Note: the PDK is modified. The flow below ran on ASAP7 with modified .lib files, in which the cells' delays, pin capacitances and power were randomly rescaled. The results are therefore not those of the original ASAP7. The other PDK files (.lef, .gds, wire RC) are unchanged.

File: src/rtl/uart_tx_fifo.sv
// uart_tx_fifo: FIFO-buffered 8N1 UART transmitter with valid/ready write port and free-space report.
module uart_tx_fifo #(
  parameter int CLKS_PER_BIT  = 868,
  parameter int TX_FIFO_DEPTH = 4
) (
  input  logic                     i_clk,
  input  logic                     i_rst,
  input  logic [7:0]               i_data_in,
  input  logic                     i_wr_valid,
  output logic                     o_wr_ready,
  output logic [TX_FIFO_DEPTH:0]   o_tx_free,
  output logic                     o_tx,
  output logic                     o_busy
);
  localparam int N  = 1 << TX_FIFO_DEPTH;
  localparam int PW = TX_FIFO_DEPTH;
  localparam int AW = TX_FIFO_DEPTH + 1;
  localparam int CW = $clog2(CLKS_PER_BIT);

  typedef enum logic [1:0] {IDLE, START, DATA, STOP} state_t;

  logic [7:0]    mem_q [N];
  logic [PW-1:0] wr_ptr_q, wr_ptr_d, rd_ptr_q, rd_ptr_d;
  logic [AW-1:0] count_q, count_d;
  state_t        state_q, state_d;
  logic [CW-1:0] cnt_q, cnt_d;
  logic [2:0]    bit_q, bit_d;
  logic [7:0]    shift_q, shift_d;
  logic          tx_q, tx_d;
  logic          push, pop, empty, tick;

  assign empty      = count_q == '0;
  assign o_wr_ready = count_q != AW'(N);
  assign o_tx_free  = AW'(N) - count_q;
  assign o_tx       = tx_q;
  assign o_busy     = (state_q != IDLE) || !empty;
  assign push       = i_wr_valid && o_wr_ready;
  assign tick       = cnt_q == CW'(CLKS_PER_BIT - 1);

  assign wr_ptr_d = push ? wr_ptr_q + PW'(1) : wr_ptr_q;
  assign rd_ptr_d = pop ? rd_ptr_q + PW'(1) : rd_ptr_q;
  assign count_d  = count_q + AW'(push) - AW'(pop);

  always_comb begin
    state_d = state_q;
    cnt_d   = tick ? '0 : cnt_q + CW'(1);
    bit_d   = bit_q;
    shift_d = shift_q;
    tx_d    = tx_q;
    pop     = 1'b0;
    unique case (state_q)
      IDLE: begin
        cnt_d = '0;
        tx_d  = 1'b1;
        if (!empty) begin
          pop     = 1'b1;
          shift_d = mem_q[rd_ptr_q];
          state_d = START;
          tx_d    = 1'b0;
        end
      end
      START: if (tick) begin
        state_d = DATA;
        bit_d   = '0;
        tx_d    = shift_q[0];
      end
      DATA: if (tick) begin
        shift_d = shift_q >> 1;
        bit_d   = bit_q + 3'd1;
        state_d = bit_q == 3'd7 ? STOP : DATA;
        tx_d    = bit_q == 3'd7 ? 1'b1 : shift_q[1];
      end
      STOP: if (tick) begin
        // Chain straight into the next start bit so queued frames have no idle gap.
        pop     = !empty;
        shift_d = empty ? shift_q : mem_q[rd_ptr_q];
        state_d = empty ? IDLE : START;
        tx_d    = empty;
      end
      default: state_d = IDLE;
    endcase
  end

  always_ff @(posedge i_clk) begin
    if (push) mem_q[wr_ptr_q] <= i_data_in;
  end

  always_ff @(posedge i_clk or negedge i_rst) begin
    if (!i_rst) begin
      wr_ptr_q <= '0;
      rd_ptr_q <= '0;
      count_q  <= '0;
      state_q  <= IDLE;
      cnt_q    <= '0;
      bit_q    <= '0;
      shift_q  <= '0;
      tx_q     <= 1'b1;
    end else begin
      wr_ptr_q <= wr_ptr_d;
      rd_ptr_q <= rd_ptr_d;
      count_q  <= count_d;
      state_q  <= state_d;
      cnt_q    <= cnt_d;
      bit_q    <= bit_d;
      shift_q  <= shift_d;
      tx_q     <= tx_d;
    end
  end
endmodule

File: config.mk
export PLATFORM = asap7
export DESIGN_NAME = uart_tx_fifo
export DESIGN_NICKNAME = d
export VERILOG_FILES = /design/src/rtl/uart_tx_fifo.sv
export SDC_FILE = /design/constraint.sdc
export NUM_CORES = 1
export LEC_CHECK = 0
export BUFFER_PORTS_ARGS = -buffer_cell BUFx2_ASAP7_75t_R
export CORE_MARGIN = 0.75
export CORE_UTILIZATION = 30
export CORNER = TC
export CTS_BUF_LIST = BUFx8_ASAP7_75t_R
export DETAILED_ROUTE_END_ITERATION = 8
export HOLD_SLACK_MARGIN = 3.0
export PLACE_DENSITY_LB_ADDON = 0.15
export SYNTH_ARGS = -nofsm -noshare
export SYNTH_HDL_FRONTEND = slang
export SYNTH_SLANG_ARGS = --single-unit
export TC_NLDM_LIB_FILES = /design/modified/asap7sc7p5t_AO_RVT_TT_nldm_211120.lib /design/modified/asap7sc7p5t_INVBUF_RVT_TT_nldm_220122.lib /design/modified/asap7sc7p5t_OA_RVT_TT_nldm_211120.lib /design/modified/asap7sc7p5t_SIMPLE_RVT_TT_nldm_211120.lib /design/modified/asap7sc7p5t_SEQ_RVT_TT_nldm_220123.lib
export TNS_END_PERCENT = 50
File: constraint.sdc
# times in ps, capacitances in fF
create_clock -name i_clk -period 610 [get_ports i_clk]
set_input_delay 122 -clock i_clk [delete_from_list [all_inputs] [get_ports i_clk]]
set_output_delay 122 -clock i_clk [all_outputs]
set_load 2 [all_outputs]
File: asap7_excerpts/config.mk
# Some lines of asap7/config.mk
# A value set with ?= is a default, which the design's own settings replace.
export DONT_USE_CELLS          = *x1p*_ASAP7* *xp*_ASAP7*
export DONT_USE_CELLS          += SDF* ICG*
export IO_PLACER_H             ?= M4
export IO_PLACER_V             ?= M5
export PLACE_DENSITY ?= 0.60
export MIN_ROUTING_LAYER       ?= M2
export MIN_CLK_ROUTING_LAYER   ?= M4
export MAX_ROUTING_LAYER       ?= M7
File: asap7_excerpts/tech.lef
# Some lines of asap7/lef/asap7_tech_1x_201209.lef
LAYER M2
  TYPE ROUTING ;
  DIRECTION HORIZONTAL ;
  WIDTH 0.018 ;
  PITCH 0.045 0.036 ;
END M2
LAYER M3
  TYPE ROUTING ;
  DIRECTION VERTICAL ;
  PITCH 0.036 ;
  WIDTH 0.018 ;
END M3
LAYER M4
  TYPE ROUTING ;
  DIRECTION HORIZONTAL ;
  PITCH 0.048 ;
  WIDTH 0.024 ;
END M4
LAYER M5
  TYPE ROUTING ;
  DIRECTION VERTICAL ;
  PITCH 0.048 ;
  WIDTH 0.024 ;
END M5
LAYER M6
  TYPE ROUTING ;
  DIRECTION HORIZONTAL ;
  PITCH 0.064 ;
  WIDTH 0.032 ;
END M6
LAYER M7
  TYPE ROUTING ;
  DIRECTION VERTICAL ;
  PITCH 0.064 ;
  WIDTH 0.032 ;
  TYPE ROUTING ;
  DIRECTION VERTICAL ;
END M7
# Some lines of asap7/lef/asap7sc7p5t_28_R_1x_220121a.lef
SITE asap7sc7p5t
  CLASS CORE ;
  SIZE 0.054 BY 0.270 ;
END asap7sc7p5t
File: asap7_excerpts/setRC.tcl
# Some lines of asap7/setRC.tcl
# kohm/um and fF/um, for estimates until the routed wires are extracted.
set_layer_rc -layer M2 -resistance 4.62311E-02 -capacitance 1.84542E-01
set_layer_rc -layer M3 -resistance 3.63251E-02 -capacitance 1.53955E-01
set_layer_rc -layer M4 -resistance 2.03083E-02 -capacitance 1.89434E-01
set_layer_rc -layer M5 -resistance 1.93005E-02 -capacitance 1.71593E-01
set_layer_rc -layer M6 -resistance 1.18619E-02 -capacitance 1.76146E-01
set_layer_rc -layer M7 -resistance 1.25311E-02 -capacitance 1.47030E-01
set_wire_rc -signal -resistance 3.23151E-02 -capacitance 1.73323E-01
set_wire_rc -clock -resistance 5.13971E-02 -capacitance 1.44549E-01
File: asap7_excerpts/modified/cells.lib
/* modified .lib (not the original values) */
/* An excerpt, not the whole library; the values are the modified ones that the flow read. It holds,
   for a selection of cell families, the type with the most total area after synthesis (run 1). Some
   cells of the worst setup path after layout (run 1) are included. Delay tables are given for some
   arcs of that path, cut to the rows and columns near its slews and loads. Where several tables fit
   an arc's edges, the slowest sets its delay; tables that set no delay on this path are left out.
   The other tables are samples, cut to their first index points. All files have the units and
   conditions of the first. Other cells, attributes and tables are omitted. */
/* /design/modified/asap7sc7p5t_AO_RVT_TT_nldm_211120.lib (modified) */
library (asap7sc7p5t_AO_RVT_TT_nldm_211120) {
  delay_model : table_lookup;
  capacitive_load_unit (1,ff);
  leakage_power_unit : "1pW";
  time_unit : "1ps";
  voltage_unit : "1V";
  input_threshold_pct_fall : 50;
  input_threshold_pct_rise : 50;
  nom_voltage : 0.7;
  output_threshold_pct_fall : 50;
  output_threshold_pct_rise : 50;
  slew_lower_threshold_pct_fall : 10;
  slew_lower_threshold_pct_rise : 10;
  slew_upper_threshold_pct_fall : 90;
  slew_upper_threshold_pct_rise : 90;
  lu_table_template (delay_template_7x7_x1) {
    variable_1 : input_net_transition;
    variable_2 : total_output_net_capacitance;
  }
  power_lut_template (power_template_7x7_x1) {
    variable_1 : input_transition_time;
    variable_2 : total_output_net_capacitance;
  }
  cell (AO21x1_ASAP7_75t_R) {
    area : 0.08748;
    leakage_power () {
      value : 202.626;
    }
    pin (Y) {
      direction : output;
      function : "(A1 * A2) + (B)";
      timing () {
        related_pin : "B";
        timing_sense : positive_unate;
        timing_type : combinational;
        when : "(!A1 * A2)";
        cell_rise (delay_template_7x7_x1) {
          index_1 ("10, 20");
          index_2 ("0.72, 1.44, 2.88");
          values ( \
            "14.7389, 17.675, 23.2347", \
            "17.5588, 20.5039, 26.0749" \
          );
        }
      }
      internal_power () {
        related_pin : "B";
        when : "(!A1 * !A2)";
        rise_power (power_template_7x7_x1) {
          index_1 ("5, 10");
          index_2 ("0.72, 1.44, 2.88");
          values ( \
            "0.149587, 0.155586, 0.160499", \
            "0.14343, 0.149091, 0.154183" \
          );
        }
      }
    }
    pin (A1) {
      direction : input;
      capacitance : 0.706152;
      rise_capacitance : 0.706152;
      fall_capacitance : 0.695298;
    }
    pin (A2) {
      direction : input;
      capacitance : 0.723925;
      rise_capacitance : 0.723925;
      fall_capacitance : 0.723405;
    }
    pin (B) {
      direction : input;
      capacitance : 0.724836;
      rise_capacitance : 0.716928;
      fall_capacitance : 0.724836;
    }
  }
}
/* /design/modified/asap7sc7p5t_INVBUF_RVT_TT_nldm_220122.lib (modified) */
library (asap7sc7p5t_INVBUF_RVT_TT_nldm_211120) {
  lu_table_template (delay_template_7x7_x1) {
    variable_1 : input_net_transition;
    variable_2 : total_output_net_capacitance;
  }
  cell (BUFx2_ASAP7_75t_R) {
    area : 0.0729;
    leakage_power () {
      value : 316.508;
    }
    pin (Y) {
      direction : output;
      function : "A";
      timing () {
        related_pin : "A";
        timing_sense : positive_unate;
        timing_type : combinational;
        cell_rise (delay_template_7x7_x1) {
          index_1 ("5, 10, 20");
          index_2 ("1.44, 2.88");
          values ( \
            "17.1391, 20.4947", \
            "18.9382, 22.2233", \
            "22.2077, 25.515" \
          );
        }
      }
    }
    pin (A) {
      direction : input;
      capacitance : 0.528936;
      rise_capacitance : 0.528936;
      fall_capacitance : 0.528888;
    }
  }
  cell (INVx1_ASAP7_75t_R) {
    area : 0.04374;
    leakage_power () {
      value : 78.7846;
    }
    pin (Y) {
      direction : output;
      function : "!A";
      timing () {
        related_pin : "A";
        timing_sense : negative_unate;
        timing_type : combinational;
        cell_rise (delay_template_7x7_x1) {
          index_1 ("40, 80, 160");
          index_2 ("0.72, 1.44, 2.88, 5.76");
          values ( \
            "20.24, 26.7012, 36.4246, 51.5509", \
            "27.1981, 36.2791, 49.9755, 70.0723", \
            "36.8491, 49.4131, 68.4487, 96.4543" \
          );
        }
      }
    }
    pin (A) {
      direction : input;
      capacitance : 0.8617;
      rise_capacitance : 0.8617;
      fall_capacitance : 0.861309;
    }
  }
}
/* /design/modified/asap7sc7p5t_OA_RVT_TT_nldm_211120.lib (modified) */
library (asap7sc7p5t_OA_RVT_TT_nldm_211120) {
  lu_table_template (delay_template_7x7_x1) {
    variable_1 : input_net_transition;
    variable_2 : total_output_net_capacitance;
  }
  cell (OA211x2_ASAP7_75t_R) {
    area : 0.11664;
    leakage_power () {
      value : 312.139;
    }
    pin (Y) {
      direction : output;
      function : "(A1 * B * C) + (A2 * B * C)";
      timing () {
        related_pin : "A1";
        timing_sense : positive_unate;
        timing_type : combinational;
        cell_rise (delay_template_7x7_x1) {
          index_1 ("5, 10");
          index_2 ("1.44, 2.88");
          values ( \
            "28.1331, 32.6104", \
            "29.64, 34.1228" \
          );
        }
      }
    }
    pin (A1) {
      direction : input;
      capacitance : 0.63452;
      rise_capacitance : 0.62806;
      fall_capacitance : 0.63452;
    }
    pin (A2) {
      direction : input;
      capacitance : 0.67198;
      rise_capacitance : 0.671646;
      fall_capacitance : 0.67198;
    }
    pin (B) {
      direction : input;
      capacitance : 0.511956;
      rise_capacitance : 0.511956;
      fall_capacitance : 0.503814;
    }
    pin (C) {
      direction : input;
      capacitance : 0.52579;
      rise_capacitance : 0.52579;
      fall_capacitance : 0.514613;
    }
  }
}
/* /design/modified/asap7sc7p5t_SIMPLE_RVT_TT_nldm_211120.lib (modified) */
library (asap7sc7p5t_SIMPLE_RVT_TT_nldm_211120) {
  lu_table_template (delay_template_7x7_x1) {
    variable_1 : input_net_transition;
    variable_2 : total_output_net_capacitance;
  }
  power_lut_template (power_template_7x7_x1) {
    variable_1 : input_transition_time;
    variable_2 : total_output_net_capacitance;
  }
  cell (AND2x2_ASAP7_75t_R) {
    area : 0.08748;
    leakage_power () {
      value : 218.688;
    }
    pin (Y) {
      direction : output;
      function : "(A * B)";
    }
    pin (A) {
      direction : input;
      capacitance : 0.599324;
      rise_capacitance : 0.599324;
      fall_capacitance : 0.582928;
    }
    pin (B) {
      direction : input;
      capacitance : 0.652639;
      rise_capacitance : 0.652271;
      fall_capacitance : 0.652639;
    }
  }
  cell (AND5x1_ASAP7_75t_R) {
    area : 0.11664;
    pin (Y) {
      direction : output;
      function : "(A * B * C * D * E)";
      timing () {
        related_pin : "A";
        timing_sense : positive_unate;
        timing_type : combinational;
        cell_rise (delay_template_7x7_x1) {
          index_1 ("20, 40, 80");
          index_2 ("5.76, 11.52");
          values ( \
            "53.2183, 74.6501", \
            "58.0767, 79.523", \
            "65.5109, 87.0689" \
          );
        }
      }
    }
    pin (A) {
      direction : input;
      capacitance : 0.639163;
      rise_capacitance : 0.636793;
      fall_capacitance : 0.639163;
    }
    pin (B) {
      direction : input;
      capacitance : 0.579901;
      rise_capacitance : 0.579901;
      fall_capacitance : 0.566655;
    }
    pin (C) {
      direction : input;
      capacitance : 0.57875;
      rise_capacitance : 0.57875;
      fall_capacitance : 0.564059;
    }
    pin (D) {
      direction : input;
      capacitance : 0.580535;
      rise_capacitance : 0.580535;
      fall_capacitance : 0.564531;
    }
    pin (E) {
      direction : input;
      capacitance : 0.62623;
      rise_capacitance : 0.62623;
      fall_capacitance : 0.608983;
    }
  }
  cell (FAx1_ASAP7_75t_R) {
    area : 0.20412;
    leakage_power () {
      value : 441.353;
    }
    pin (CON) {
      direction : output;
      function : "(!A * !B) + (!A * !CI) + (!B * !CI)";
      timing () {
        related_pin : "CI";
        timing_sense : negative_unate;
        timing_type : combinational;
        when : "(A * !B)";
        cell_fall (delay_template_7x7_x1) {
          index_1 ("20, 40, 80");
          index_2 ("1.44, 2.88");
          values ( \
            "29.9268, 40.8802", \
            "38.2858, 49.2313", \
            "49.9854, 64.5691" \
          );
        }
      }
    }
    pin (SN) {
      direction : output;
      function : "(A * B * !CI) + (A * !B * CI) + (!A * B * CI) + (!A * !B * !CI)";
    }
    pin (A) {
      direction : input;
      capacitance : 2.39332;
      rise_capacitance : 2.38851;
      fall_capacitance : 2.39332;
    }
    pin (B) {
      direction : input;
      capacitance : 2.61569;
      rise_capacitance : 2.61458;
      fall_capacitance : 2.61569;
    }
    pin (CI) {
      direction : input;
      capacitance : 1.95774;
      rise_capacitance : 1.95491;
      fall_capacitance : 1.95774;
    }
  }
  cell (NAND2x1_ASAP7_75t_R) {
    area : 0.08748;
    leakage_power () {
      value : 127.73;
    }
    pin (Y) {
      direction : output;
      function : "(!A) + (!B)";
      timing () {
        related_pin : "B";
        timing_sense : negative_unate;
        timing_type : combinational;
        cell_rise (delay_template_7x7_x1) {
          index_1 ("5, 10, 20");
          index_2 ("0.72, 1.44, 2.88");
          values ( \
            "11.8708, 16.1905, 24.4552", \
            "14.3284, 18.5677, 26.8496", \
            "18.7648, 23.6597, 31.9386" \
          );
        }
      }
    }
    pin (A) {
      direction : input;
      capacitance : 1.25753;
      rise_capacitance : 1.25753;
      fall_capacitance : 1.21154;
    }
    pin (B) {
      direction : input;
      capacitance : 1.25772;
      rise_capacitance : 1.25583;
      fall_capacitance : 1.25772;
    }
  }
  cell (NOR2x1_ASAP7_75t_R) {
    area : 0.08748;
    leakage_power () {
      value : 212.543;
    }
    pin (Y) {
      direction : output;
      function : "(!A * !B)";
      timing () {
        related_pin : "A";
        timing_sense : negative_unate;
        timing_type : combinational;
        cell_rise (delay_template_7x7_x1) {
          index_1 ("5, 10");
          index_2 ("0.72, 1.44, 2.88");
          values ( \
            "9.59102, 12.4904, 18.2021", \
            "11.1448, 14.0671, 19.8085" \
          );
        }
      }
      internal_power () {
        related_pin : "B";
        rise_power (power_template_7x7_x1) {
          index_1 ("5, 10");
          index_2 ("0.72, 1.44, 2.88");
          values ( \
            "0.269136, 0.27441, 0.2782", \
            "0.260603, 0.268719, 0.27097" \
          );
        }
      }
    }
    pin (A) {
      direction : input;
      capacitance : 1.05143;
      rise_capacitance : 1.01193;
      fall_capacitance : 1.05143;
    }
    pin (B) {
      direction : input;
      capacitance : 1.06804;
      rise_capacitance : 1.06804;
      fall_capacitance : 1.06545;
    }
  }
  cell (OR3x1_ASAP7_75t_R) {
    area : 0.08748;
    leakage_power () {
      value : 136.325;
    }
    pin (Y) {
      direction : output;
      function : "(A) + (B) + (C)";
      timing () {
        related_pin : "A";
        timing_sense : positive_unate;
        timing_type : combinational;
        cell_rise (delay_template_7x7_x1) {
          index_1 ("5, 10, 20");
          index_2 ("0.72, 1.44, 2.88");
          values ( \
            "13.4377, 16.5286, 22.4025", \
            "15.1302, 18.2152, 24.0984", \
            "18.034, 21.1265, 27.0161" \
          );
        }
      }
    }
    pin (A) {
      direction : input;
      capacitance : 0.603339;
      rise_capacitance : 0.603339;
      fall_capacitance : 0.6012;
    }
    pin (B) {
      direction : input;
      capacitance : 0.564123;
      rise_capacitance : 0.552578;
      fall_capacitance : 0.564123;
    }
    pin (C) {
      direction : input;
      capacitance : 0.564415;
      rise_capacitance : 0.551792;
      fall_capacitance : 0.564415;
    }
  }
  cell (TIEHIx1_ASAP7_75t_R) {
    area : 0.04374;
    leakage_power () {
      value : 1.72736;
    }
    pin (H) {
      direction : output;
      function : "1";
    }
  }
  cell (XNOR2x2_ASAP7_75t_R) {
    area : 0.16038;
    leakage_power () {
      value : 560.593;
    }
    pin (Y) {
      direction : output;
      function : "(A * B) + (!A * !B)";
      timing () {
        related_pin : "B";
        timing_sense : negative_unate;
        timing_type : combinational;
        when : "!A";
        cell_fall (delay_template_7x7_x1) {
          index_1 ("10, 20, 40, 80");
          index_2 ("1.44, 2.88");
          values ( \
            "33.8324, 37.2719", \
            "36.3263, 39.7889", \
            "40.0537, 43.5117", \
            "45.4015, 48.8346" \
          );
        }
      }
    }
    pin (A) {
      direction : input;
      capacitance : 1.15746;
      rise_capacitance : 1.15239;
      fall_capacitance : 1.15746;
    }
    pin (B) {
      direction : input;
      capacitance : 1.11901;
      rise_capacitance : 1.11901;
      fall_capacitance : 0.994566;
    }
  }
}
/* /design/modified/asap7sc7p5t_SEQ_RVT_TT_nldm_220123.lib (modified) */
library (asap7sc7p5t_SEQ_RVT_TT_nldm_220123) {
  lu_table_template (delay_template_7x7) {
    variable_1 : input_net_transition;
    variable_2 : total_output_net_capacitance;
  }
  power_lut_template (passive_power_template_7x1) {
    variable_1 : input_transition_time;
  }
  cell (DFFASRHQNx1_ASAP7_75t_R) {
    area : 0.37908;
    pin (QN) {
      direction : output;
      function : "IQN";
      timing () {
        related_pin : "CLK";
        timing_sense : non_unate;
        timing_type : rising_edge;
        cell_fall (delay_template_7x7) {
          index_1 ("10, 20");
          index_2 ("2.88, 5.76");
          values ( \
            "60.672, 72.4896", \
            "63.6295, 75.4492" \
          );
        }
      }
    }
    pin (CLK) {
      direction : input;
      capacitance : 0.620285;
      rise_capacitance : 0.620285;
      fall_capacitance : 0.617869;
    }
    pin (D) {
      direction : input;
      capacitance : 0.75265;
      rise_capacitance : 0.75265;
      fall_capacitance : 0.748732;
    }
    pin (RESETN) {
      direction : input;
      capacitance : 0.991319;
      rise_capacitance : 0.991319;
      fall_capacitance : 0.988014;
    }
    pin (SETN) {
      direction : input;
      capacitance : 1.44646;
      rise_capacitance : 1.4435;
      fall_capacitance : 1.44646;
    }
    ff (IQN,IQNN) {
      clear : "!SETN";
      clocked_on : "CLK";
      next_state : "!D";
      preset : "!RESETN";
    }
  }
  cell (DFFHQNx1_ASAP7_75t_R) {
    area : 0.2916;
    leakage_power () {
      value : 613.398;
    }
    pin (QN) {
      direction : output;
      function : "IQN";
    }
    pin (CLK) {
      direction : input;
      capacitance : 0.636146;
      rise_capacitance : 0.635786;
      fall_capacitance : 0.636146;
      internal_power () {
        when : "(!D * !QN)";
        fall_power (passive_power_template_7x1) {
          index_1 ("5, 10");
          values ( \
            "0.700081, 0.695894" \
          );
        }
      }
    }
    pin (D) {
      direction : input;
      capacitance : 0.748821;
      rise_capacitance : 0.748821;
      fall_capacitance : 0.744646;
    }
    ff (IQN,IQNN) {
      clocked_on : "CLK";
      next_state : "!D";
    }
  }
}
Results with the modified .lib:
# Use of the excerpt's cells after synthesis (run 1)
# cell_type n total_area_um2
set synth_cell_usage {}
lappend synth_cell_usage {DFFHQNx1 128 37.325}
lappend synth_cell_usage {AO21x1 184 16.096}
lappend synth_cell_usage {DFFASRHQNx1 37 14.026}
lappend synth_cell_usage {NOR2x1 130 11.372}
lappend synth_cell_usage {AND2x2 59 5.161}
lappend synth_cell_usage {NAND2x1 37 3.237}
lappend synth_cell_usage {BUFx2 38 2.770}
lappend synth_cell_usage {XNOR2x2 16 2.566}
lappend synth_cell_usage {OA211x2 17 1.983}
lappend synth_cell_usage {INVx1 36 1.575}
lappend synth_cell_usage {OR3x1 14 1.225}
lappend synth_cell_usage {FAx1 1 0.204}
lappend synth_cell_usage {AND5x1 1 0.117}
lappend synth_cell_usage {TIEHIx1 1 0.044}
lappend synth_cell_usage {{other types (29)} 149 18.210}
lappend synth_cell_usage {total 848 115.911}

# Slew, load and delay along the final worst setup path (run 1)
# Extracted parasitics: loads include the wires, and delays are computed at the effective capacitance, not at the whole load.
dict set report layout_path_start {
  path_kind {register -> register}
  launch_clk_at_ps 65.0
}
# cell_type arc edges wire_delay_in_ps input_transition_ps fanout load_fF arc_delay_ps
set layout_arcs {}
lappend layout_arcs {DFFASRHQNx1 {CLK to QN} {rise to fall} 0.0 19.9 5 4.84 71.4}
lappend layout_arcs {INVx1 {A to Y} {fall to rise} 0.4 47.1 6 5.04 50.7}
lappend layout_arcs {AND5x1 {A to Y} {rise to rise} 0.2 69.7 2 2.08 49.8}
lappend layout_arcs {AO31x2 {A3 to Y} {rise to rise} 0.2 26.1 4 3.76 28.6}
lappend layout_arcs {AND2x2 {B to Y} {rise to rise} 0.8 22.8 4 4.04 28.0}
lappend layout_arcs {XNOR2x2 {B to Y} {rise to fall} 0.3 22.2 2 2.40 39.0}
lappend layout_arcs {NAND2x1 {B to Y} {fall to rise} 0.2 14.9 1 2.05 24.5}
lappend layout_arcs {FAx1 {CI to CON} {rise to fall} 0.1 42.5 3 2.49 47.1}
lappend layout_arcs {INVx1 {A to Y} {fall to rise} 0.1 61.4 3 2.83 43.1}
lappend layout_arcs {AND4x2 {A to Y} {rise to rise} 0.2 51.0 1 0.79 38.7}
lappend layout_arcs {AO21x1 {B to Y} {rise to rise} 0.1 13.1 1 1.24 17.7}
lappend layout_arcs {XNOR2x2 {B to Y} {rise to fall} 0.1 15.9 1 0.88 33.9}
dict set report layout_capture {
  t_arrival_ps 540.4
  t_required_ps 669.1
  path_slack_ps 128.7
}

Results with the modified .lib:
==> impl_results.md, run 1 <==
- Routed WL: 2.37 mm
- CTS HTree Levels: 4
- Yosys top cell area share: 32.2%
- Average size of a mapped cell: 0.137 um^2
- Remaining DRCs: 0
- Clock root buffer: BUFx8
- Post-synthesis async set-or-reset flop share: 22.4%
- Critical path fanouts, max: 6
- Ports: 19
- Seq/Total Area, Yosys: 44.3%
- Gr ovfl total: 0
- Max incr delay on CP: 71 ps
- Fin nets: 866
- Yosys cell types: 43
- Placed insts: 979
- CP Launch Type: flip-flop
- Via count: 7,125
- Die Y: 21.2 um
- Fmax: 2.08 GHz
- Max VDD drop: 3.18 mV
- Pre-Repair DR Iteration Count: 4
- RSZ-0062 raised after global routing: false
- Final ANT Viol Nets: 0
- Fin util: 31.8%
- Die width: 21.2 um
- Worst min-delay path category: reg2reg
- Final Hold Viols: 0
- Pin count of the biggest net entering global routing: 70
- Rows: 72
- Fraction of layout cells with a size suffix above 1: 22.7%
- Area taken by multi-input logic gates: 56.3 um^2
- Max Root-Sink Buffers: 2
- Worst setup path category: reg2reg
- Leakage: 206 nW
- Starting Density: 30.4%
- Non-filler instance count after layout: 1,009
- Number of global-route vias before repair: 6,384
- Post-DP HPWL: 1.47 mm
- Finished Cell Area: 121 um^2
- Setup Viol. Count Final: 0
- CTS tree: done
- Largest area contributor in the netlist: DFFHQNx1
- Max-slew violation count: 0
- Skew final: 6.16 ps
- Most frequent cells in the layout: 184 x AO21x1, 130 x NOR2x1, 128 x DFFHQNx1, 59 x AND2x2
- Reg area: 51.4 um^2
- CTS clk-pin slew, worst paths: 21 ps
- Worst EP required: 669 ps
- Inserted Diodes: 0
- Status: finished clean
- Wirelength per Cell: 2.35 um
- Most common cell after layout, fill and taps aside: AO21x1
- Maxcap violations: 0
- Period minus WS final: 481 ps
- Synthesized cell area: 116 um^2
- Slowest CP cell: DFFASRHQNx1
- Core area: 381 um^2
- Yosys synthesis warning count: 1
- Worst-Margin Slew: 222 ps
- PortBufs: 18
- Flop-to-flop setup slack: 129 ps
- Ys flop type: DFFHQNx1
- Post CTS Setup Buffer Count: 0
- Total die area: 448 um^2
- GRT Util Overall: 6.40%
- Vias per cell: 7.06
- Area grow syn2layout: 4.49%
- CTS sink count: 165
- Setup tns final: 0 ps
- First-pass GRT wire length: 3.59 mm
- Min Hold Slack: 54.9 ps
- Cell breakdown of the critical path: INVx1 > AND5x1 > AO31x2 > AND2x2 > XNOR2x2 > NAND2x1 > FAx1 > INVx1 > AND4x2 > AO21x1 > XNOR2x2
- Final worst-path cycle share: 78.9%
- Filler cells: 1,774
- Pwr Density: 13,700 mW/mm^2
- Placed cell area: 117 um^2
- Post-synthesis cell count: 848
- Clock latency at the later pin of the worst-skew pair: 67 ps
- GPL Wtd Cong: 0.546
- Hold_buf cts: 0
- Worst rel slew slack: 30.6%
- Yosys reg bits: 165
- Synth top area cells: DFFHQNx1 32%, AO21x1 14%, DFFASRHQNx1 12%, NOR2x1 9.8%, AND2x2 4.5%
- Post-CTS Resized: 0
- Crit end category: flip-flop
- Initial DRC Count: 90
- Worst path arrival time: 540 ps
- TritonCTS Buffers: 17
-- flip-flops by register name, summed over array words and instances (netlist names) --
signal,flops
mem_q,128
cnt_q,10
shift_q,8
count_q,5
rd_ptr_q,4
wr_ptr_q,4
bit_q,3
state_q,2
o_tx,1
-- path summary, 6_finish.rpt --
| check | startpoint | endpoint | cells past startpoint |
|---|---|---|---|
| setup / recovery | state_q[1]$_DFFE_PN0P_ | count_q[4]$_DFF_PN0_ | 11 |
| hold / removal | shift_q[4]$_DFFE_PN0P_ | shift_q[4]$_DFFE_PN0P_ | 1 |
| min in group asynchronous | i_rst | count_q[3]$_DFF_PN0_ | 1 |
| hold reg to reg | shift_q[4]$_DFFE_PN0P_ | shift_q[4]$_DFFE_PN0P_ | 1 |
| max in group asynchronous | i_rst | o_tx$_DFFE_PN1P_ | 1 |
| setup reg to reg | state_q[1]$_DFFE_PN0P_ | count_q[4]$_DFF_PN0_ | 11 |
-- worst max-delay path, delay by kind of cell (launching register included) --
family / cells / cell delay [ps]
flops: 1 / 71
buf+inv: 2 / 94
compound gates: 2 / 46
xor+xnor: 2 / 73
simple gates: 4 / 141
fa+ha+maj: 1 / 47
-- synth_stat cells, drive strengths merged (3+ instances only) --
cell type  number
OR3            14
AO21          190
DFFASRHQN      37
AND3           20
DFFHQN        128
AO221           7
OAI21           3
AO22           17
BUF            69
AO33            3
XNOR2          16
OA21            9
NAND2          38
XOR2            4
OAI22           7
AO32            3
OA211          17
OR2             6
OR4             8
INV            37
AND4            6
NOR2          134
AND2           67
-- kinds of logic (layout without fill, tap and decap cells) --
kind of cell             count (synthesis)  in the layout  synth area share, %
buffers and inverters                  106             87                 7.07
adder cells (fa/ha/maj)                  1              1                0.176
XOR/XNOR                                20             20                 2.77
AO/OA/AOI/OAI                          259            259                 22.0
flip-flops                             165            165                 44.3
AND/OR/NAND/NOR                        296            296                 23.7
other                                    1             37               0.0377
-- cell type report --
cell class,instances,area share [%]
clock buffers,18,2.60
multi-input cells,576,46.5
clock inverters,12,1.01
inverters,37,1.36
tie cells,37,1.34
repair buffers,20,1.32
well taps,144,3.47
flip-flops and latches,165,42.4
-- layer usage --
layer  up-vias  track usage [%]  routed length [um]
M1        2817                -                   -
M2        4096             16.3                1150
M3         191             12.2                1100
M4          21             1.77                 103
M5           0             1.00                  23
M6           0                0                   0
M7           -                0                   0
-- power by group --
part	switching [mW]	leakage, nW	internal [mW]	total (mW)
combinational	0.214	98.4	0.359	0.573
sequential	0.129	95.6	0.688	0.817
clock	0.154	11.8	0.120	0.273
-- through the flow --
| step | total power, mW | setup WS [ps] |
|---|---|---|
| 6_report | 1.66 | 129 |
| 5_1_grt | 1.71 | 109 |
| 4_1_cts | 1.67 | 128 |
| 3_5_place_dp | 1.41 | 132 |
| 3_3_place_gp | 1.41 | 136 |
| 2_1_floorplan | 1.38 | 161 |
Power figures use the tool's default switching activity.
==> run 2: changes to the inputs <==
--- a/config.mk
+++ b/config.mk
@@ -5,6 +5,7 @@
 export SDC_FILE = /design/constraint.sdc
 export NUM_CORES = 1
 export LEC_CHECK = 0
+export ABC_AREA = 1
 export BUFFER_PORTS_ARGS = -buffer_cell BUFx2_ASAP7_75t_R
 export CORE_MARGIN = 0.75
 export CORE_UTILIZATION = 30
==> constraint.sdc (replaced) <==
# times in ps, capacitances in fF
create_clock -name i_clk -period 440 [get_ports i_clk]
set_input_delay 88 -clock i_clk [delete_from_list [all_inputs] [get_ports i_clk]]
set_output_delay 88 -clock i_clk [all_outputs]
set_load 2 [all_outputs]
Results with the modified .lib:
==> impl_results.md, run 2 <==
- Post-synthesis cell count: 1,044
- Yosys reg bits: 165
- Status: finished clean
- Final worst-path cycle share: 95.6%
- Clock latency at the later pin of the worst-skew pair: 68 ps
- Yosys cell types: 37
- Skew final: 5.00 ps
- Seq/Total Area, Yosys: 38.4%
- Regs by FF count: mem_q x128, cnt_q x10, shift_q x8
- Inserted Diodes: 0
- Placed insts: 1,200
- CTS tree: done
- Die Y: 22.6 um
- Initial DRC Count: 136
- Gr ovfl total: 0
- Min Hold Slack: 42.0 ps
- Post-DP HPWL: 1.84 mm
- Ports: 19
- Rows: 77
- Routed WL: 2.82 mm
- Pre-Repair DR Iteration Count: 2
- RSZ-0062 raised after global routing: false
- Core area: 438 um^2
- Leakage: 222 nW
- CTS clk-pin slew, worst paths: 20 ps
- Setup tns final: 0 ps
- Via count: 8,368
- Worst rel slew slack: 43.6%
- Fin util: 31.8%
- Filler cells: 2,124
- Maxcap violations: 0
- Post-synthesis async set-or-reset flop share: 22.4%
- Fmax: 2.38 GHz
- Largest area contributor in the netlist: DFFHQNx1
- Synthesized cell area: 134 um^2
- GRT Util Overall: 6.94%
- Total Power: 3.22 mW
- Worst path arrival time: 475 ps
- Most common cell after layout, fill and taps aside: NOR2x1
- Fraction of layout cells with a size suffix above 1: 16.9%
- Period minus WS final: 421 ps
- Yosys top cell area share: 27.9%
- Worst EP required: 494 ps
- CTS HTree Levels: 4
- PortBufs: 18
- Max VDD drop: 5.55 mV
- Max-slew violation count: 0
- Remaining DRCs: 0
- Final ANT Viol Nets: 0
- Crit end category: flip-flop
- Worst setup path category: reg2reg
- Number of global-route vias before repair: 7,712
- Worst-Margin Slew: 181 ps
- Pwr Density: 23,100 mW/mm^2
- Most frequent cells in the layout: 200 x NOR2x1, 128 x DFFHQNx1, 117 x AOI21x1, 101 x INVx1, 101 x AO21x1
- Largest register FFs: 128
- Pin count of the biggest net entering global routing: 65
- GPL Wtd Cong: 0.531
- TritonCTS Buffers: 17
- Clock root buffer: BUFx8
- Critical path fanouts, max: 4
- Final Hold Viols: 0
- Starting Density: 30.5%
- Total die area: 511 um^2
- First-pass GRT wire length: 4.35 mm
- Die width: 22.6 um
- CTS sink count: 165
- Yosys synthesis warning count: 1
- Fin nets: 1,080
- Max Root-Sink Buffers: 2
- Synth top area cells: DFFHQNx1 28%, NOR2x1 13%, DFFASRHQNx1 10%, AOI21x1 10%, AO21x1 6.6%
- Average size of a mapped cell: 0.128 um^2
- Worst min-delay path category: in2async
- Wirelength per Cell: 2.29 um
- Setup Viol. Count Final: 0
- Non-filler instance count after layout: 1,235
- Post-CTS Resized: 0
- Ys flop type: DFFHQNx1
- Vias per cell: 6.78
- Biggest register: mem_q
- Area grow syn2layout: 4.37%
- Top cells by count, synth: 200 x NOR2x1, 128 x DFFHQNx1, 117 x AOI21x1, 101 x AO21x1, 101 x INVx1
- Most common cell in the synthesized netlist: NOR2x1
- CP Launch Type: flip-flop
## run 2: worst paths after layout
check	start	end	slack (ps)	depth (start not counted)
hold / removal	i_rst	cnt_q[4]$_DFF_PN0_	42	1
max in group asynchronous	i_rst	wr_ptr_q[3]$_DFFE_PN0P_	304	2
hold reg to reg	mem_q[15][1]$_DFFE_PP_	mem_q[15][1]$_DFFE_PP_	50	1
setup / recovery	state_q[1]$_DFFE_PN0P_	count_q[3]$_DFF_PN0_	19	12
min in group i_clk	mem_q[15][1]$_DFFE_PP_	mem_q[15][1]$_DFFE_PP_	50	1
setup reg to reg	state_q[1]$_DFFE_PN0P_	count_q[3]$_DFF_PN0_	19	12
## run 2: per-layer routing
| metal | track usage [%] | routed length, um |
|---|---|---|
| M6 | 0 | 0 |
| M3 | 13.6 | 1370 |
| M5 | 1.68 | 49 |
| M4 | 1.35 | 94 |
| M2 | 17.2 | 1310 |
| M7 | 0 | 0 |
## run 2: what timing repair did
action,4_1_cts,5_1_grt
pin swaps,1,1
setup buffers,3,0
endpoints found under the setup margin,2,2
hold buffers,0,0
## run 2: layout make-up
class,count,area [um^2],area share (%)
multi-input combinational,687,68.2,48.9
sequential,165,51.4,36.8
inverter,108,4.90,3.51
timing repair buffer,52,4.64,3.33
tap,154,4.49,3.22
clock buffer,18,3.15,2.26
tie,37,1.62,1.16
clock inverter,14,1.06,0.763
## run 2: worst max-delay path, stage by stage (launching register included)
cell and delay [ps]:
DFFASRHQNx1 68, INVx4 23, NOR2x2 19, OR2x2 33, AO21x1 28, NOR2x2 16, XOR2x1 31, NAND2x1 26
FAx1 46, INVx1 32, AND2x2 29, AO21x1 23, XOR2x2 31
## run 2: logic make-up after synthesis
logic type	synth area share, %
AOI/OAI and AO/OA	23.3
xor gates and xnor gates	2.06
adders and majority gates	0.153
buffers and inverters	10.5
DFF	38.4
other	0.0327
and+or+nand+nor	25.5
## run 2: metrics by stage
step	setup WS [ps]	cell area, um^2
finish	19.4	139
CTS	10.3	139
floorplan	5.75	135
detailed placement	-0.873	135
global route	2.28	139
global placement	2.90	135
## run 2: power breakdown
group / internal [mW] / switching (mW)
clock: 0.165 / 0.217
sequential: 1.01 / 0.189
combinational: 0.734 / 0.911
total: 1.91 / 1.32
==> run 3: changes to the inputs <==
--- a/config.mk
+++ b/config.mk
@@ -8,7 +8,7 @@
 export ABC_AREA = 1
 export BUFFER_PORTS_ARGS = -buffer_cell BUFx2_ASAP7_75t_R
 export CORE_MARGIN = 0.75
-export CORE_UTILIZATION = 30
+export CORE_UTILIZATION = 58
 export CORNER = TC
 export CTS_BUF_LIST = BUFx8_ASAP7_75t_R
 export DETAILED_ROUTE_END_ITERATION = 8
Results with the modified .lib:
==> impl_results.md, run 3 (synthesis gave the netlist of run 2 again) <==
- Status: finished clean
- P_int: 1.91 mW
- Sw frac: 40.2%
- Period minus WS final: 432 ps
- Ports: 19
- Remaining DRCs: 0
- Worst min-delay path category: reg2reg
- Clock root buffer: BUFx8
- Worst path arrival time: 483 ps
- Non-filler instance count after layout: 1,188
- Leakage: 221 nW
- R2R depth: 12
- Fin nets: 1,079
- Starting Density: 59.5%
- Worst EP required: 491 ps
- Fraction of power consumed by sequential logic: 37.4%
- Most common cell after layout, fill and taps aside: NOR2x1
- PortBufs: 18
- Worst-Margin Slew: 212 ps
- Via count: 8,359
- Hold_buf cts: 0
- Maxcap violations: 0
- Filler cells: 1,246
- Critical path fanouts, max: 4
- Post CTS Setup Buffer Count: 0
- Placed insts: 1,152
- Final worst-path cycle share: 98.1%
- Gate power share: 51.1%
- Largest register FFs: 128
- Skew final: 6.89 ps
- Biggest register: mem_q
- Worst rel slew slack: 33.9%
- Number of global-route vias before repair: 7,634
- Vias per cell: 7.04
- Clock latency at the later pin of the worst-skew pair: 67 ps
- Post-CTS Resized: 0
- Worst hold path depth: 1
- Final ANT Viol Nets: 0
- Max-slew violation count: 0
- Wirelength per Cell: 1.96 um
- Fmax: 2.32 GHz
- CTS tree: done
- Crit end category: flip-flop
- Setup Viol. Count Final: 0
- GRT Util Overall: 10.5%
- Pwr Density: 23,200 mW/mm^2
- Max Root-Sink Buffers: 2
- Clk network pwr share: 11.5%
- Rows: 55
- GPL Wtd Cong: 0.576
- Max VDD drop: 7.26 mV
- Pin count of the biggest net entering global routing: 79
- Final Hold Viols: 0
- Worst setup path category: reg2reg
- Core area: 225 um^2
- Total die area: 278 um^2
- NetSw: 1.28 mW
- Routed WL: 2.33 mm
- Inserted Diodes: 0
- Regs by FF count: mem_q x128, cnt_q x10, shift_q x8
- Fraction of layout cells with a size suffix above 1: 16.7%
- Area grow syn2layout: 3.22%
- Pre-Repair DR Iteration Count: 4
- Setup tns final: 0 ps
- TritonCTS Buffers: 17
- Most frequent cells in the layout: 200 x NOR2x1, 128 x DFFHQNx1, 117 x AOI21x1, 101 x INVx1, 101 x AO21x1
- Gr ovfl total: 0
- CTS HTree Levels: 4
- CP Launch Type: flip-flop
- CTS sink count: 165
- First-pass GRT wire length: 3.83 mm
- CTS clk-pin slew, worst paths: 20 ps
- Die Y: 16.7 um
- Initial DRC Count: 117
- Post-DP HPWL: 1.53 mm
- Die width: 16.7 um
## run 3: changes by cell type in the layout (fill, tap and decap cells not counted), sizes merged
cell | previous run | this run
INV | 122 | 119
## run 3: final timing paths
kind                                        startpoint                 endpoint  slack, ps
max in group asynchronous                        i_rst  wr_ptr_q[1]$_DFFE_PN0P_        294
worst max-delay path            state_q[1]$_DFFE_PN0P_     count_q[3]$_DFF_PN0_          8
min in group asynchronous                        i_rst     bit_q[2]$_DFFE_PN0P_         52
worst min register to register  mem_q[15][6]$_DFFE_PP_   mem_q[15][6]$_DFFE_PP_         49
worst min-delay path            mem_q[15][6]$_DFFE_PP_   mem_q[15][6]$_DFFE_PP_         49
worst max register to register  state_q[1]$_DFFE_PN0P_     count_q[3]$_DFF_PN0_          8
## run 3: area by class of cell
type / count / area (um^2) / share of cell area (%)
Timing Repair Buffer: 51 / 4.49 / 3.26
Sequential cell: 165 / 51.4 / 37.2
Tie cell: 37 / 1.62 / 1.17
Multi-Input combinational cell: 687 / 68.2 / 49.5
Clock buffer: 19 / 3.32 / 2.41
Tap cell: 110 / 3.21 / 2.33
Inverter: 108 / 4.90 / 3.55
Clock inverter: 11 / 0.787 / 0.571
## run 3: power groups by stage
stage	clock, mW	sequential (mW)	combinational [mW]
after detailed placement	0	1.22	1.63
after global routing	0.381	1.21	1.71
after CTS	0.369	1.20	1.63
after global placement	0	1.22	1.62
after floorplan	0	1.19	1.55
final	0.367	1.19	1.63
## run 3: layer usage
| layer | track usage (%) | part of all wire [%] | routed length, um | up-vias |
|---|---|---|---|---|
| M6 | 0 | 0 | 0 | 0 |
| M2 | 26.2 | 43 | 994 | 4628 |
| M1 | - | - | - | 3384 |
| M5 | 1.62 | 1.2 | 28 | 0 |
| M4 | 2.63 | 7.2 | 169 | 28 |
| M7 | 0 | 0 | 0 | - |
| M3 | 20.9 | 49 | 1140 | 319 |
## run 3: worst max-delay path, stage by stage, from the launching register on
cell,delay (ps)
DFFASRHQNx1,71
INVx4,23
NOR2x2,18
OR2x2,33
AO21x1,29
NOR2x2,17
XOR2x1,27
NAND2x1,26
FAx1,59
INVx1,31
AND2x2,28
AO21x1,23
XOR2x2,32
## run 3: stage by stage
stage / setup slack [ps] / utilization (%) / hold slack, ps / area, um^2 / total power [mW]
floorplan: 5.75 / - / 47.9 / 135 / 2.74
global placement: 9.70 / 59.3 / 49.2 / 133 / 2.84
detailed placement: 3.71 / 59.3 / 49.3 / 133 / 2.85
CTS: 0.798 / 61.2 / 49.4 / 137 / 3.20
global route: -2.91 / 61.4 / 50.5 / 138 / 3.30
finish: 8.28 / 61.4 / 49.2 / 138 / 3.19
